<file path="config.mk">
export PLATFORM = ihp-sg13g2
export DESIGN_NAME = axi_trace_burst_writer
export DESIGN_NICKNAME = d
export VERILOG_FILES = /design/src/rtl/tracer_axi_pkg.sv /design/src/rtl/trace_sync_fifo.sv /design/src/rtl/axi_trace_burst_writer.sv
export SDC_FILE = /design/constraint.sdc
export NUM_CORES = 1
export LEC_CHECK = 0
export ABC_AREA = 1
export BUFFER_PORTS_ARGS = -buffer_cell sg13g2_buf_2
export CAP_MARGIN = 20
export CORE_MARGIN = 22
export CORE_UTILIZATION = 30
export CTS_CLUSTER_SIZE = 5
export DETAILED_ROUTE_END_ITERATION = 10
export PLACE_DENSITY = 0.56
export SKIP_CTS_REPAIR_TIMING = 1
export SLEW_MARGIN = 20
export SYNTH_ARGS = -nofsm -noshare
export SYNTH_HDL_FRONTEND = slang
export SYNTH_SLANG_ARGS = --single-unit
</file>
<file path="constraint.sdc">
create_clock -name clk -period 4.2 [get_ports clk]
set_clock_uncertainty 0.1 [all_clocks]
set_input_delay 0.63 -clock clk [delete_from_list [all_inputs] [get_ports clk]]
set_output_delay 0.63 -clock clk [all_outputs]
set_load 0.02 [all_outputs]
</file>
<file path="src/rtl/tracer_axi_pkg.sv">
// tracer_axi_pkg: AXI constants, writer FSM states and helpers shared by the trace burst writer.
package tracer_axi_pkg;
  localparam logic [1:0] BURST_INCR = 2'b01;
  localparam logic [1:0] RESP_OKAY = 2'b00;
  localparam int unsigned PAGE_BYTES = 4096;
  typedef enum logic [1:0] {IDLE, ADDR, DATA} state_t;
  function automatic logic [31:0] min2(input logic [31:0] a, input logic [31:0] b);
    return a < b ? a : b;
  endfunction
endpackage

</file>
<file path="src/rtl/trace_sync_fifo.sv">
// trace_sync_fifo: first-word fall-through synchronous FIFO with occupancy count.
module trace_sync_fifo #(
  parameter int Width = 32,
  parameter int Depth = 32,
  localparam int AW = $clog2(Depth),
  localparam int CW = AW + 1
) (
  input  logic             clk,
  input  logic             reset,
  input  logic             push,
  input  logic [Width-1:0] din,
  input  logic             pop,
  output logic [Width-1:0] dout,
  output logic [CW-1:0]    count
);
  logic [Width-1:0] mem [Depth];
  logic [AW-1:0] rd_ptr, wr_ptr;
  always_ff @(posedge clk) begin
    if (reset) begin
      rd_ptr <= '0;
      wr_ptr <= '0;
      count <= '0;
    end else begin
      if (push) wr_ptr <= wr_ptr + AW'(1);
      if (pop) rd_ptr <= rd_ptr + AW'(1);
      count <= count + CW'(push) - CW'(pop);
    end
  end
  always_ff @(posedge clk) if (push) mem[wr_ptr] <= din;
  assign dout = mem[rd_ptr];
endmodule

</file>
<file path="src/rtl/axi_trace_burst_writer.sv">
// axi_trace_burst_writer: drains buffered trace words into a device-memory ring as AXI4 INCR bursts,
// splitting bursts at the ring end and at 4 KB pages, and tracking outstanding B responses.
module axi_trace_burst_writer
  import tracer_axi_pkg::*;
#(
  parameter int AddressWidth = 32,
  parameter int DataWidth = 32,
  parameter int IDWidth = 1,
  parameter int MaxBurstLen = 16,
  parameter int MaxOutstandingWrites = 16,
  parameter int FifoDepth = 32,
  parameter int FlushTimeout = 64
) (
  input  logic                    clk,
  input  logic                    reset,
  input  logic [AddressWidth-1:0] base_addr,
  input  logic [31:0]             buf_words,
  input  logic [DataWidth-1:0]    in_data,
  input  logic                    in_valid,
  output logic                    in_ready,
  input  logic                    flush,
  output logic                    busy,
  output logic [31:0]             words_written,
  output logic                    wrapped,
  output logic                    error,
  output logic [AddressWidth-1:0] awaddr,
  output logic [IDWidth-1:0]      awid,
  output logic [7:0]              awlen,
  output logic [2:0]              awsize,
  output logic [1:0]              awburst,
  output logic                    awvalid,
  input  logic                    awready,
  output logic [DataWidth-1:0]    wdata,
  output logic [DataWidth/8-1:0]  wstrb,
  output logic [IDWidth-1:0]      wid,
  output logic                    wlast,
  output logic                    wvalid,
  input  logic                    wready,
  input  logic [IDWidth-1:0]      bid,
  input  logic [1:0]              bresp,
  input  logic                    bvalid,
  output logic                    bready
);
  localparam int Bytes = DataWidth / 8;
  localparam int Size = $clog2(Bytes);
  localparam int CW = $clog2(FifoDepth) + 1;
  localparam int OW = $clog2(MaxOutstandingWrites + 1);
  localparam int IW = $clog2(FlushTimeout + 1);

  state_t state, next;
  logic [CW-1:0] fifo_count;
  logic [31:0] wr_ptr, ptr_sum, len_c, page_words;
  logic [OW-1:0] outstanding;
  logic [IW-1:0] idle_cnt;
  logic [8:0] len_q, beat_q;
  logic [AddressWidth-1:0] next_addr;
  logic flush_pending, push, has_words, start, aw_hs, w_hs, last_hs, b_hs, unused_bid;

  trace_sync_fifo #(.Width(DataWidth), .Depth(FifoDepth)) fifo (
    .clk(clk), .reset(reset), .push(push), .din(in_data),
    .pop(w_hs), .dout(wdata), .count(fifo_count)
  );

  assign in_ready = !reset && fifo_count < CW'(FifoDepth);
  assign push = in_valid && in_ready;
  assign has_words = fifo_count != '0;
  assign bready = !reset;
  assign busy = has_words || state != IDLE || outstanding != '0;
  assign aw_hs = awvalid && awready;
  assign w_hs = wvalid && wready;
  assign last_hs = w_hs && wlast;
  assign b_hs = bvalid && bready;
  assign unused_bid = ^bid;

  // Burst length is capped by buffered words, burst limit, ring end and the 4 KB page.
  assign next_addr = base_addr + AddressWidth'(wr_ptr << Size);
  assign page_words = (32'(PAGE_BYTES) - 32'(next_addr[11:0])) >> Size;
  assign len_c = min2(min2(32'(fifo_count), 32'(MaxBurstLen)), min2(buf_words - wr_ptr, page_words));
  assign ptr_sum = wr_ptr + 32'(len_q);
  assign start = state == IDLE && outstanding < OW'(MaxOutstandingWrites) &&
                 (fifo_count >= CW'(MaxBurstLen) || (has_words && (flush_pending || idle_cnt == IW'(FlushTimeout))));

  assign awid = '0;
  assign wid = '0;
  assign awsize = 3'(Size);
  assign awburst = BURST_INCR;
  assign wstrb = '1;
  assign awlen = 8'(len_q - 9'd1);

  always_ff @(posedge clk) state <= reset ? IDLE : next;

  always_comb begin
    next = state;
    awvalid = state == ADDR;
    wvalid = state == DATA;
    wlast = wvalid && beat_q == 9'd1;
    if (start) next = ADDR;
    if (awvalid && awready) next = DATA;
    if (wlast && wready) next = IDLE;
  end

  always_ff @(posedge clk) begin
    if (reset) begin
      wr_ptr <= '0;
      outstanding <= '0;
      idle_cnt <= '0;
      flush_pending <= 1'b0;
      words_written <= '0;
      wrapped <= 1'b0;
      error <= 1'b0;
      len_q <= '0;
      beat_q <= '0;
      awaddr <= '0;
    end else begin
      if (start) begin
        awaddr <= next_addr;
        len_q <= 9'(len_c);
        beat_q <= 9'(len_c);
      end
      if (w_hs) begin
        beat_q <= beat_q - 9'd1;
        words_written <= words_written + 32'd1;
      end
      if (last_hs) begin
        wr_ptr <= ptr_sum == buf_words ? '0 : ptr_sum;
        if (ptr_sum == buf_words) wrapped <= 1'b1;
      end
      outstanding <= outstanding + OW'(aw_hs) - OW'(b_hs);
      if (b_hs && bresp != RESP_OKAY) error <= 1'b1;
      flush_pending <= flush || (flush_pending && !(!has_words && state == IDLE && outstanding == '0));
      idle_cnt <= (push || start) ? '0 :
                  (state == IDLE && has_words && fifo_count < CW'(MaxBurstLen) && idle_cnt < IW'(FlushTimeout)) ?
                  idle_cnt + IW'(1) : idle_cnt;
    end
  end
endmodule

</file>
# Word-level counts from Yosys, hierarchy flattened
# Memories as Yosys holds them, arrays and structs flattened. A register that Yosys moved wholly into a read port is not among the register bits.
# Index checks and enable logic that the tools add are counted.
# op_classes
add_sub_neg	14
order_cmp	8
eq_ne	5
n_mux	12
n_reduce_logical	39
# ops
op	count
2-to-1 mux 32 bit	2
adder 32 x 1 -> 32 bit, second input constant	1
adder 32 bit	1
adder 32 x 9 -> 32 bit	1
== test 32 bit	1
less-than comparator 32 x 30 -> 1 bit	1
less-than comparator 6 x 32 -> 1 bit	1
subtractor 32 bit	1
2-to-1 mux 9 bit	3
logical AND 1 bit	18
subtractor 13 x 12 -> 14 bit, first input constant	1
less-than comparator 6 x 5 -> 1 bit, second input constant	2
adder 5 x 1 -> 5 bit, second input constant	2
2-to-1 mux 5 bit	2
== test 9 x 1 -> 1 bit, second input constant	1
subtractor 9 x 1 -> 9 bit, second input constant	1
nonzero test 2 bit	4
subtractor 8 x 1 -> 8 bit, second input constant	1
adder 7 x 1 -> 7 bit, second input constant	1
== test 7 bit, second input constant	1
less-than comparator 7 bit, second input constant	1
adder 6 x 1 -> 6 bit	1
greater-or-equal comparator 6 x 5 -> 1 bit, second input constant	1
logical OR 1 bit	6
other kinds (18)	23
# word_totals
reg_bits	147
ramBits	1024
out_inout_bits	123
mem_count	1
# memory_table
name	depth	word_bits	rd	rd_clocked_by_memory_dff	write_ports	line	source
fifo.mem	32	32	1	1	1	trace_sync_fifo.sv:16	logic [Width-1:0] mem [Depth];

# Depth between registers and ports, before layout
# Gate-level depths: netlist of the first run.
# depth
ltp_word	8
depth_mapped	45

# Hierarchy
# A second synthesis of the first run with hierarchy kept.
# hier_totals
hier_cells	7388
area_unflattened_um2	112762.8
# modules_own_cells
module	n_inst	cells_each	area_per_inst_um2	seq_area_each_um2
trace_sync_fifo	1	5935	95350.2	51193.3
axi_trace_burst_writer	1	1453	17412.6	6221.6

# Worst setup path after synthesis of the first run
# No wires, ideal clock.
# synth_timing
path_type	flip-flop to flip-flop
start	register wr_ptr[1]
end	register wr_ptr[28]
setup_time_ps	127
arrival_time_ps	3529
path_slack_ps	444
path_stages_with_launch	45
n_path_buf	4
period_less_slack_ps	3756
path_cell_list	dfrbpq_1 -> buf_16 -> xor2_1 -> inv_2 -> o21ai_1 -> o21ai_1 -> nand2_2 -> nand2_2 -> a21oi_2 -> inv_4 -> nor2_2 -> inv_2 -> nor2_2 -> nand2_2 -> nor2_2 -> nand2_2 -> nor2_2 -> nand2_2 -> [... 9 more ...] -> nand2_2 -> nor2_2 -> nand2_2 -> nor2_2 -> nand2_2 -> nor2_2 -> nand2_2 -> nor2b_2 -> nand2_1 -> xnor2_1 -> nand3_1 -> buf_8 -> nor2_2 -> inv_4 -> nand2_2 -> buf_8 -> buf_16 -> nor3_2
# synth_between
elab_chain_cells	3
# synth_lines
item	line	source
start, declared	axi_trace_burst_writer.sv:52	logic [31:0] wr_ptr, ptr_sum, len_c, page_words;
start signal, assigned	axi_trace_burst_writer.sv:125	wr_ptr <= ptr_sum == buf_words ? '0 : ptr_sum;
adder 32 x 9 -> 32 bit *	axi_trace_burst_writer.sv:79	assign ptr_sum = wr_ptr + 32'(len_q);
== test 32 bit	axi_trace_burst_writer.sv:125	
2-to-1 mux 32 bit *	axi_trace_burst_writer.sv:125	
# Mark *: on every way between the ends. The rest lies on a longest branch, timed or not.
# A chain may end at the register's enable or synchronous reset.

# Worst setup path in the final report of the first run
# layout_timing
start	register len_q[1]
end	register wr_ptr[16]
# layout_between
elab_chain_cells	3
# layout_lines
item	line	source
start, declared	axi_trace_burst_writer.sv:55	logic [8:0] len_q, beat_q;
start signal, assigned	axi_trace_burst_writer.sv:117	len_q <= 9'(len_c);
adder 32 x 9 -> 32 bit *	axi_trace_burst_writer.sv:79	
== test 32 bit	axi_trace_burst_writer.sv:125	
2-to-1 mux 32 bit *	axi_trace_burst_writer.sv:125	
# Marks and branches as above.

==> out/metrics.yaml, run 1 <==
status: "finished, violations left"
violations: "max-fanout violations"
hold-worst-slack_ps: 182
area_growth_pct: 25.5
tapCellCount: 0
ys.warnings.count: 1
synth_cells: 7139
antenna_violations_before_repair: 5
yosysSeqAreaShare: 0.533
ctsRootBufferMaster: "buf_16"
power_switching_share: 0.186
detailedRoute.firstPassIterationCount: 5
timing_hold_violations_final: 0
route.detailed.drc: 0
cts-buffers-inserted: 316
timing.hold.worst.class: "reg2reg"
globalRoutemetal2Util: 0.187
groute.layer.metal4.usage: 0.000574
wire_length_of_the_first_global_routing_pass_um: 397000
routed_wl_um: 272000
critPathMaxFanout: 8
globalplace.congestion: 0.535
worstSetupStartpointType: "register"
cts_max_path_buffers: 4
port-buffer-count: 216
clock_power_share: 0.464
worstSetupPathType: "reg2reg"
place_area_sq_um: 120000
share_seq_of_total_power: 0.461
pin_count_of_the_biggest_net_entering_global_routing: 17
grt_pass1_vias: 52900
groute.layer.metal3.usage: 0.144
route.detailed.vias_per_inst: 5.80
final_net_count: 9202
netlist_area_sq_um: 108000
placeableCoreArea_sq_um: 358000
critPathCaptureType: "register"
max-vdd-ir-drop_mv: 14.7
hold-path-cell-count: 2
final.fill_count: 22700
final_setup_violation_count: 0
report.final.slew_viol_count: 0
drive_gt1_frac: 0.0761
post-layout-total-power_mw: 35.0
grt.overflow.total: 0
fanout_violations: 1
top_level_ports: 229
setup_ws_ps: 261
multiInputGateArea_sq_um: 42700
count_of_h_tree_levels_built_during_cts: 6
combinationalPowerShare: 0.075
start_util: 0.301
cap_viol_max_count: 0
r2r.worst_path.cells: 41
internal_power_contribution_mw: 28.5
critical_path.slowest_cell: "dfrbpq_2"
route.antenna.remaining_nets: 0
dr_total_vias: 52900
min_period_ps: 3940
tightestPinTransition_ps: 648
setup_slack_placement_ps: -91.1
syn_avg_cell_area_sq_um: 15.1
worst_slew_margin_rel: 0.741
power.switching_mw: 6.52
die_x_um: 643
sequential_cell_area_sq_um: 57400
total_leakage_power_nw: 14600
cp_slowest_stage_delay_ps: 190
grt_util_all_layers: 0.0820
final_cell_area_sq_um: 135000
maxClockFrequency_mhz: 254
post-route-period-util: 0.938
die-height_um: 643
worstSkewPairLatency_ps: 430
ys_seq_elements: 1172
worst_setup_hold_path_clk_slew_ps: 20
drt_iter0_drc: 2690
avgRoutedWirePerCell_um: 29.8
clock_sink_count: 1172
critical_path_arrival_ps: 4140
most_used_layer_global_route: "Metal2"
tritoncts: "done"
power-per-cell-area_nw_per_um2: 259
num_rows: 158
required_time_worst_endpoint_ps: 4400
grt_setup_unrepaired: "yes"
tns_ps: 0
post-dp-hpwl_um: 207000
synth_cell_type_count: 38
design.die.area_sq_um: 414000
==> logic make-up (layout without fill, tap and decap cells) <==
kind of cell    count (synthesis)  after routing  synth area share
flops                        1172           1172             0.533
simple gates                 2514           2514             0.185
xor+xnor                       93             93            0.0125
buf+inv                      1097           1893            0.0702
other cells                     2           1184          0.000135
mux                             1              1          0.000168
compound gates               2260           2260             0.198
==> power groups by stage <==
stage | Combinational (mW) | Sequential [mW] | Clock, mW
detailed placement | 2.63 | 16.3 | 0
global placement | 2.61 | 16.2 | 0
global route | 2.95 | 16.2 | 16.8
finish | 2.61 | 16.1 | 16.2
floorplan | 1.63 | 16.2 | 0
CTS | 2.64 | 16.2 | 16.3
==> flip-flops by register name, indices dropped and copies added (netlist names), 2 cells and up, named ones only <==
register       count
awaddr            32
beat_q             9
fifo.count         6
fifo.mem        1024
fifo.rd_ptr        5
fifo.wr_ptr        5
idle_cnt           7
len_q              5
outstanding        5
state              2
words_written     32
wr_ptr            32
==> per-stage QoR <==
stage / utilization / cells
after CTS: 0.377 / 9090
after global placement: 0.334 / 8752
after detailed placement: 0.334 / 8752
after floorplan: - / 8320
final: 0.378 / 9117
after global routing: 0.378 / 9117
==> layout by cell type, fill, tap and decap left out, types with 4 or more instances in the layout <==
master,count
a221oi_1,20
tiehi,1178
inv_4,5
a22oi_1,71
a21oi_1,554
xor2_1,29
inv_2,6
nor2_1,210
nor4_1,10
a21o_1,175
buf_4,10
dfrbpq_1,1169
inv_1,437
buf_2,260
buf_1,833
xnor2_1,64
and2_1,54
nor2b_1,56
nor3_2,12
nand3b_1,13
tielo,5
nor3_1,90
and3_1,4
buf_16,337
nand2_1,1512
nand2_2,18
nand4_1,15
buf_8,5
nand2b_1,198
nand3_1,284
nor2_2,33
o21ai_1,1438
==> per-layer routing <==
metal	part of all wire	wire length, um
Metal2	0.50	135000
Metal5	0.00092	250
Metal4	0.026	6970
Metal3	0.48	129000
==> final timing paths <==
path	startpoint	endpoint	slack [ps]
setup / recovery	len_q[1]	wr_ptr[16]	260
hold / removal	fifo.mem[15][16]	fifo.mem[15][16]	180
setup reg to reg	len_q[1]	wr_ptr[16]	260
hold reg to reg	fifo.mem[15][16]	fifo.mem[15][16]	180
==> cell type report <==
cell class              instances  area share
inverters                     448      0.0183
tie cells                    1183      0.0635
multi-input cells            4868       0.316
flip-flops and latches       1172       0.425
diodes                          1   0.0000403
repair buffers               1107      0.0639
clock buffers                 338       0.113
==> synthesized netlist by cell type <==
library cell	count	area share
and3_1	4	0.00047
nand2b_1	198	0.017
buf_2	24	0.0020
xnor2_1	64	0.0086
nor4_1	10	0.0010
buf_8	4	0.00088
nor3_2	11	0.0017
a21oi_1	555	0.047
a22oi_1	71	0.0072
nand3b_1	13	0.0015
or2_1	1	0.000084
dlygate4sd2_1	1	0.00013
a21o_1	175	0.021
or3_1	1	0.00012
dfrbpq_1	1172	0.53
inv_1	438	0.022
tiehi	1	0.000067
a221oi_1	20	0.0027
inv_4	5	0.00051
o21ai_1	1438	0.12
inv_2	5	0.00034
buf_1	610	0.041
nand4_1	15	0.0015
nor3_1	91	0.0077
tielo	1	0.000067
nor2_2	32	0.0032
nor2_1	211	0.014
mux2_1	1	0.00017
a21oi_2	1	0.00013
buf_4	4	0.00054
nand3_1	284	0.024
nand2_2	17	0.0017
nor2b_1	56	0.0047
xor2_1	29	0.0039
nand2_1	1513	0.10
and2_1	54	0.0045
buf_16	6	0.0025
nor2b_2	3	0.00035
==> critical path, delay by kind of cell (launching register included) <==
kind	cells	cell delay, ps
AND/OR/NAND/NOR	30	2520
AO/OA/AOI/OAI	3	370
buffers and inverters	6	360
XOR/XNOR	2	260
flip-flops	1	190
Power figures use the tool's default switching activity.
==> inputs of run 2 (changes only) <==
--- a/constraint.sdc
+++ b/constraint.sdc
@@ -4,2 +4,2 @@
 set_output_delay 0.63 -clock clk [all_outputs]
-set_load 0.02 [all_outputs]
+set_load 0.05 [all_outputs]
==> run 2 against run 1 <==
Net effect:
- via count fell by 0.29%
- combinational power rose by 15%
- global-route usage rose by 0.081 points
- sequential share of layout area hardly changed
- sequential cell count stayed put
- die area did not move
- worst hold slack gained 1.4 ps
- critical path type unchanged
- power rose by 1.1%
- the flow still finishes with violations (max-fanout violations)
==> out/metrics.yaml, run 2 (synthesis gave the netlist of run 1 again) <==
status: "finished, violations left"
violations: "max-fanout violations"
design.die.area_sq_um: 414000  # unchanged
final_net_count: 9210  # +0.087%
tapCellCount: 0  # unchanged
worstSkewPairLatency_ps: 430  # about the same
drive_gt1_frac: 0.0770  # +0.000920
post-dp-hpwl_um: 208000  # +0.53%
report.final.slew_viol_count: 0  # unchanged
final_setup_violation_count: 0  # unchanged
post-layout-total-power_mw: 35.4  # +1.1%
clock_sink_count: 1172  # unchanged
worstSetupStartpointType: "register"
required_time_worst_endpoint_ps: 4400  # about the same
antenna_violations_before_repair: 4  # -1
dp.cells: 8755  # +0.034%
largest_register_ffs: 1024  # unchanged
grt_util_all_layers: 0.0828  # +0.000812
area_growth_pct: 25.6  # about the same
critPathCaptureType: "register"
layout_commonest_cell: "nand2_1"
max-vdd-ir-drop_mv: 17.7  # +20%
cts-buffers-inserted: 316  # unchanged
grt_pass1_vias: 53400  # +1.0%
count_of_h_tree_levels_built_during_cts: 6  # unchanged
route.antenna.remaining_nets: 0  # unchanged
pin_count_of_the_biggest_net_entering_global_routing: 17  # unchanged
worst_slew_margin_rel: 0.674  # -0.0675
power-per-cell-area_nw_per_um2: 262  # +1.0%
top_register_by_number_of_flip_flops: "fifo.mem"
drt_iter0_drc: 2610  # -3.0%
total_leakage_power_nw: 14600  # about the same
routed_wl_um: 273000  # +0.49%
critPathMaxFanout: 8  # unchanged
worst_setup_hold_path_clk_slew_ps: 20  # about the same
globalplace.congestion: 0.533  # -0.43%
ctsRootBufferMaster: "buf_16"
route.detailed.vias_per_inst: 5.78  # -0.36%
cap_viol_max_count: 0  # unchanged
grt_setup_unrepaired: "yes"
start_util: 0.301  # unchanged
hold-worst-slack_ps: 183  # +1.40 ps
worstSetupPathType: "reg2reg"
post-route-period-util: 0.931  # -0.00667
cts_max_path_buffers: 4  # unchanged
critical_path.slowest_cell: "dfrbpq_1"
num_rows: 158  # unchanged
wire_length_of_the_first_global_routing_pass_um: 402000  # +1.3%
final_cell_mix: "nand2_1, o21ai_1, tiehi"
die-height_um: 643  # unchanged
worst-path-buf-inv: 7  # +1
final.fill_count: 22700  # -0.062%
placeableCoreArea_sq_um: 358000  # unchanged
timing.hold.worst.class: "reg2reg"
avgRoutedWirePerCell_um: 29.9  # +0.42%
timing_hold_violations_final: 0  # unchanged
diodes: 0  # -1
maxClockFrequency_mhz: 256  # +0.72%
die_x_um: 643  # unchanged
fanout_violations: 1  # unchanged
tritoncts: "done"
route.detailed.drc: 0  # unchanged
final_cells: 9124  # +0.077%
tightestPinTransition_ps: 817  # +169 ps
top_level_ports: 229  # unchanged
grt.overflow.total: 0  # unchanged
cp_slowest_stage_delay_ps: 190  # about the same
worst_path_dominant_cell_family: "simple AND/OR/NAND/NOR gates"
critical_path_arrival_ps: 4120  # -20 ps
port-buffer-count: 216  # unchanged
min_period_ps: 3910  # -28.0 ps
detailedRoute.firstPassIterationCount: 5  # unchanged
dr_total_vias: 52800  # -0.29%
run 2: area by class of cell:
cell class / count / area, sq um / share of cell area
inverters: 448 / 2480 / 0.0183
tie cells: 1183 / 8590 / 0.0635
flip-flops and latches: 1172 / 57400 / 0.424
clock buffers: 338 / 15300 / 0.113
repair buffers: 1115 / 8730 / 0.0645
multi-input cells: 4868 / 42800 / 0.316
run 2: power breakdown:
part | internal (mW) | switching, mW
Clock | 11.7 | 4.57
Sequential | 15.9 | 0.222
Combinational | 0.886 | 2.10
run 2: path summary, 6_finish.rpt:
path,from,to,slack [ps],cells after the start
max,len_q[1],wr_ptr[13],290,41
min,fifo.mem[11][27],fifo.mem[11][27],180,2
max reg2reg,len_q[1],wr_ptr[13],290,41
min reg2reg,fifo.mem[11][27],fifo.mem[11][27],180,2
run 2: per-stage QoR:
stage / utilization / area [sq um] / setup slack [ps] / TNS [ps]
finish: 0.378 / 135000 / 289 / 0
floorplan: - / 116000 / 444 / 0
global placement: 0.334 / 120000 / -102 / -554
detailed placement: 0.334 / 120000 / -150 / -914
CTS: 0.377 / 135000 / 185 / 0
global route: 0.378 / 135000 / -49.2 / -241
run 2: layer usage:
layer	up-vias	wire length (um)	track usage
Metal1	27400	-	-
Metal2	24400	136000	0.189
Metal3	992	130000	0.145
Metal4	8	7360	0.00108
Metal5	-	55	0
run 2: worst min-delay path: stages, from the launching register on:
cell	delay [ps]
dfrbpq_1	170
nand2_1	40
o21ai_1	40
==> inputs of run 3 (changes only) <==
- PLACE_DENSITY: 0.56 -> 0.58
- clock period: 4.2 -> 3.58 ns (I/O delays scaled with it)
==> run 3 against run 2 <==
Net effect:
- the flow finishes with violations (max-fanout violations, negative setup slack)
- maximum frequency shrank 2.1%
- worst hold slack lost 11 ps
- non-clock buffer count grew 299
- cell area grew 2.2%
- die area is the same
- combinational power grew 20%
- critical path depth grew 4
- power grew 18%
- highest routed layer unchanged
==> out/metrics.yaml, run 3 (synthesis gave the netlist of run 1 again) <==
worst_path_dominant_cell_family: "buffers and inverters"
avgRoutedWirePerCell_um: 29.4  # -1.8%
critPathCaptureType: "register"
die-height_um: 643  # unchanged
area_growth_pct: 28.3
post-route-period-util: 1.12  # +0.185
grt.overflow.total: 0  # unchanged
worst-path-buf-inv: 35  # +28
grt_util_all_layers: 0.0836  # +0.000789
pin_count_of_the_biggest_net_entering_global_routing: 17  # unchanged
antenna_violations_before_repair: 1  # -3
worstSkewPairLatency_ps: 430  # about the same
cap_viol_max_count: 0  # unchanged
tightestPinTransition_ps: 751  # -66.1 ps
die_x_um: 643  # unchanged
final.fill_count: 22500  # -0.86%
num_rows: 158  # unchanged
groute.layer.metal3.usage: 0.149  # +0.00348
hold-worst-slack_ps: 172  # -11.0 ps
cts_max_path_buffers: 4  # unchanged
post-dp-hpwl_um: 209000  # +0.80%
dr_total_vias: 54300  # +2.9%
detailedRoute.firstPassIterationCount: 5  # unchanged
total_leakage_power_nw: 14500  # -0.91%
dp.cells: 8978  # +2.5%
wl_metal2_um: 136000  # -0.21%
timing.hold.worst.class: "in2reg"
route.detailed.drc: 0  # unchanged
top_register_by_number_of_flip_flops: "fifo.mem"
max-vdd-ir-drop_mv: 9.98  # -44%
min_period_ps: 4000  # +84.3 ps
critical-path-top-cell-by-count: "buf_1"
status: "finished, violations left"
final_net_count: 9509  # +3.2%
fanout_violations: 1  # unchanged
clock_sink_count: 1172  # unchanged
required_time_worst_endpoint_ps: 3790  # -610 ps
largest_register_ffs: 1024  # unchanged
final_setup_violation_count: 36  # +36
route.detailed.vias_per_inst: 5.76  # -0.44%
ctsRootBufferMaster: "buf_16"
layout_commonest_cell: "nand2_1"
port-buffer-count: 216  # unchanged
worst_setup_hold_path_clk_slew_ps: 20  # about the same
most_used_layer_global_route: "Metal2"
power-per-cell-area_nw_per_um2: 301  # +15%
cts-buffers-inserted: 316  # unchanged
critical_path.slowest_cell: "dfrbpq_2"
top_level_ports: 229  # unchanged
grt_setup_unrepaired: "yes"
worst_slew_margin_rel: 0.700  # +0.0264
design.die.area_sq_um: 414000  # unchanged
worstSetupStartpointType: "register"
critical_path_arrival_ps: 4210  # +90 ps
setup_ws_ps: -415  # -704 ps
violations: "max-fanout violations, negative setup slack"
tritoncts: "done"
timing_hold_violations_final: 0  # unchanged
worstSetupPathType: "reg2reg"
tapCellCount: 0  # unchanged
final_cell_mix: "nand2_1, o21ai_1, tiehi"
maxClockFrequency_mhz: 250  # -2.1%
start_util: 0.301  # unchanged
critPathMaxFanout: 3  # -5
globalRoutemetal2Util: 0.188  # -0.000465
placeableCoreArea_sq_um: 358000  # unchanged
final_cells: 9427  # +3.3%
globalplace.congestion: 0.535  # +0.45%
routed_wl_um: 277000  # +1.4%
drt_iter0_drc: 2685  # +2.9%
count_of_h_tree_levels_built_during_cts: 6  # unchanged
wl_metal4_um: 8270  # +12%
post-layout-total-power_mw: 41.6  # +18%
metal3_wirelength_um: 133000  # +2.5%
route.antenna.remaining_nets: 0  # unchanged
report.final.slew_viol_count: 0  # unchanged
cp_slowest_stage_delay_ps: 200  # about the same
wire_length_of_the_first_global_routing_pass_um: 407000  # +1.1%
drive_gt1_frac: 0.0899  # +0.0128
groute.layer.metal4.usage: 0.000762  # -0.000317
grt_pass1_vias: 54700  # +2.4%
-- run 3: cell count changes in the layout (fill, tap and decap cells not counted), moves of 16 or more --
| cell | change |
|---|---|
| buf_8 | +17 |
| nand2_1 | -26 |
| nand2_2 | +26 |
| buf_4 | +16 |
| buf_1 | +204 |
| buf_2 | +64 |
-- run 3: per-layer routing --
layer	vias to the layer above	share of wire
Metal1	28000	-
Metal2	25100	0.49
Metal3	1130	0.48
Metal4	16	0.030
Metal5	-	0.00073
-- run 3: path summary, 6_finish.rpt --
path	start	to	slack (ps)	cells past startpoint
worst max register to register	wr_ptr[1]	wr_ptr[6]	-420	45
worst max-delay path	wr_ptr[1]	wr_ptr[6]	-420	45
worst min register to register	fifo.mem[30][31]	fifo.mem[30][31]	180	2
worst min-delay path	flush	flush_pending	170	3
-- run 3: cell type report --
type                    count  area [sq um]  share of cell area
diodes                      1          5.44           0.0000394
multi-input cells        4868         42900               0.311
inverters                 448          2480              0.0179
flip-flops and latches   1172         57400               0.416
clock buffers             341         15300               0.111
tie cells                1183          8590              0.0621
repair buffers           1414         11400              0.0828
-- run 3: worst reg2reg max path, delay by kind of cell, from the launching register on --
family | cells | stage delay, ps
buffers and inverters | 35 | 2590
flip-flops | 1 | 200
XOR/XNOR | 1 | 150
AND/OR/NAND/NOR | 5 | 360
AO/OA/AOI/OAI | 4 | 480
-- run 3: stage by stage --
step / instance area, sq um / TNS, ps / util / setup slack (ps)
finish: 138000 / -4320 / 0.386 / -415
global route: 138000 / -16910 / 0.386 / -652
detailed placement: 122000 / -9600 / 0.340 / -482
global placement: 122000 / -5440 / 0.340 / -362
CTS: 137000 / -6760 / 0.383 / -255
floorplan: 116000 / -3180 / - / -150
-- run 3: where the power goes --
part / switching, mW / total (mW) / internal (mW)
clock: 5.37 / 19.1 / 13.7
combinational: 2.50 / 3.58 / 1.08
sequential: 0.262 / 19.0 / 18.7
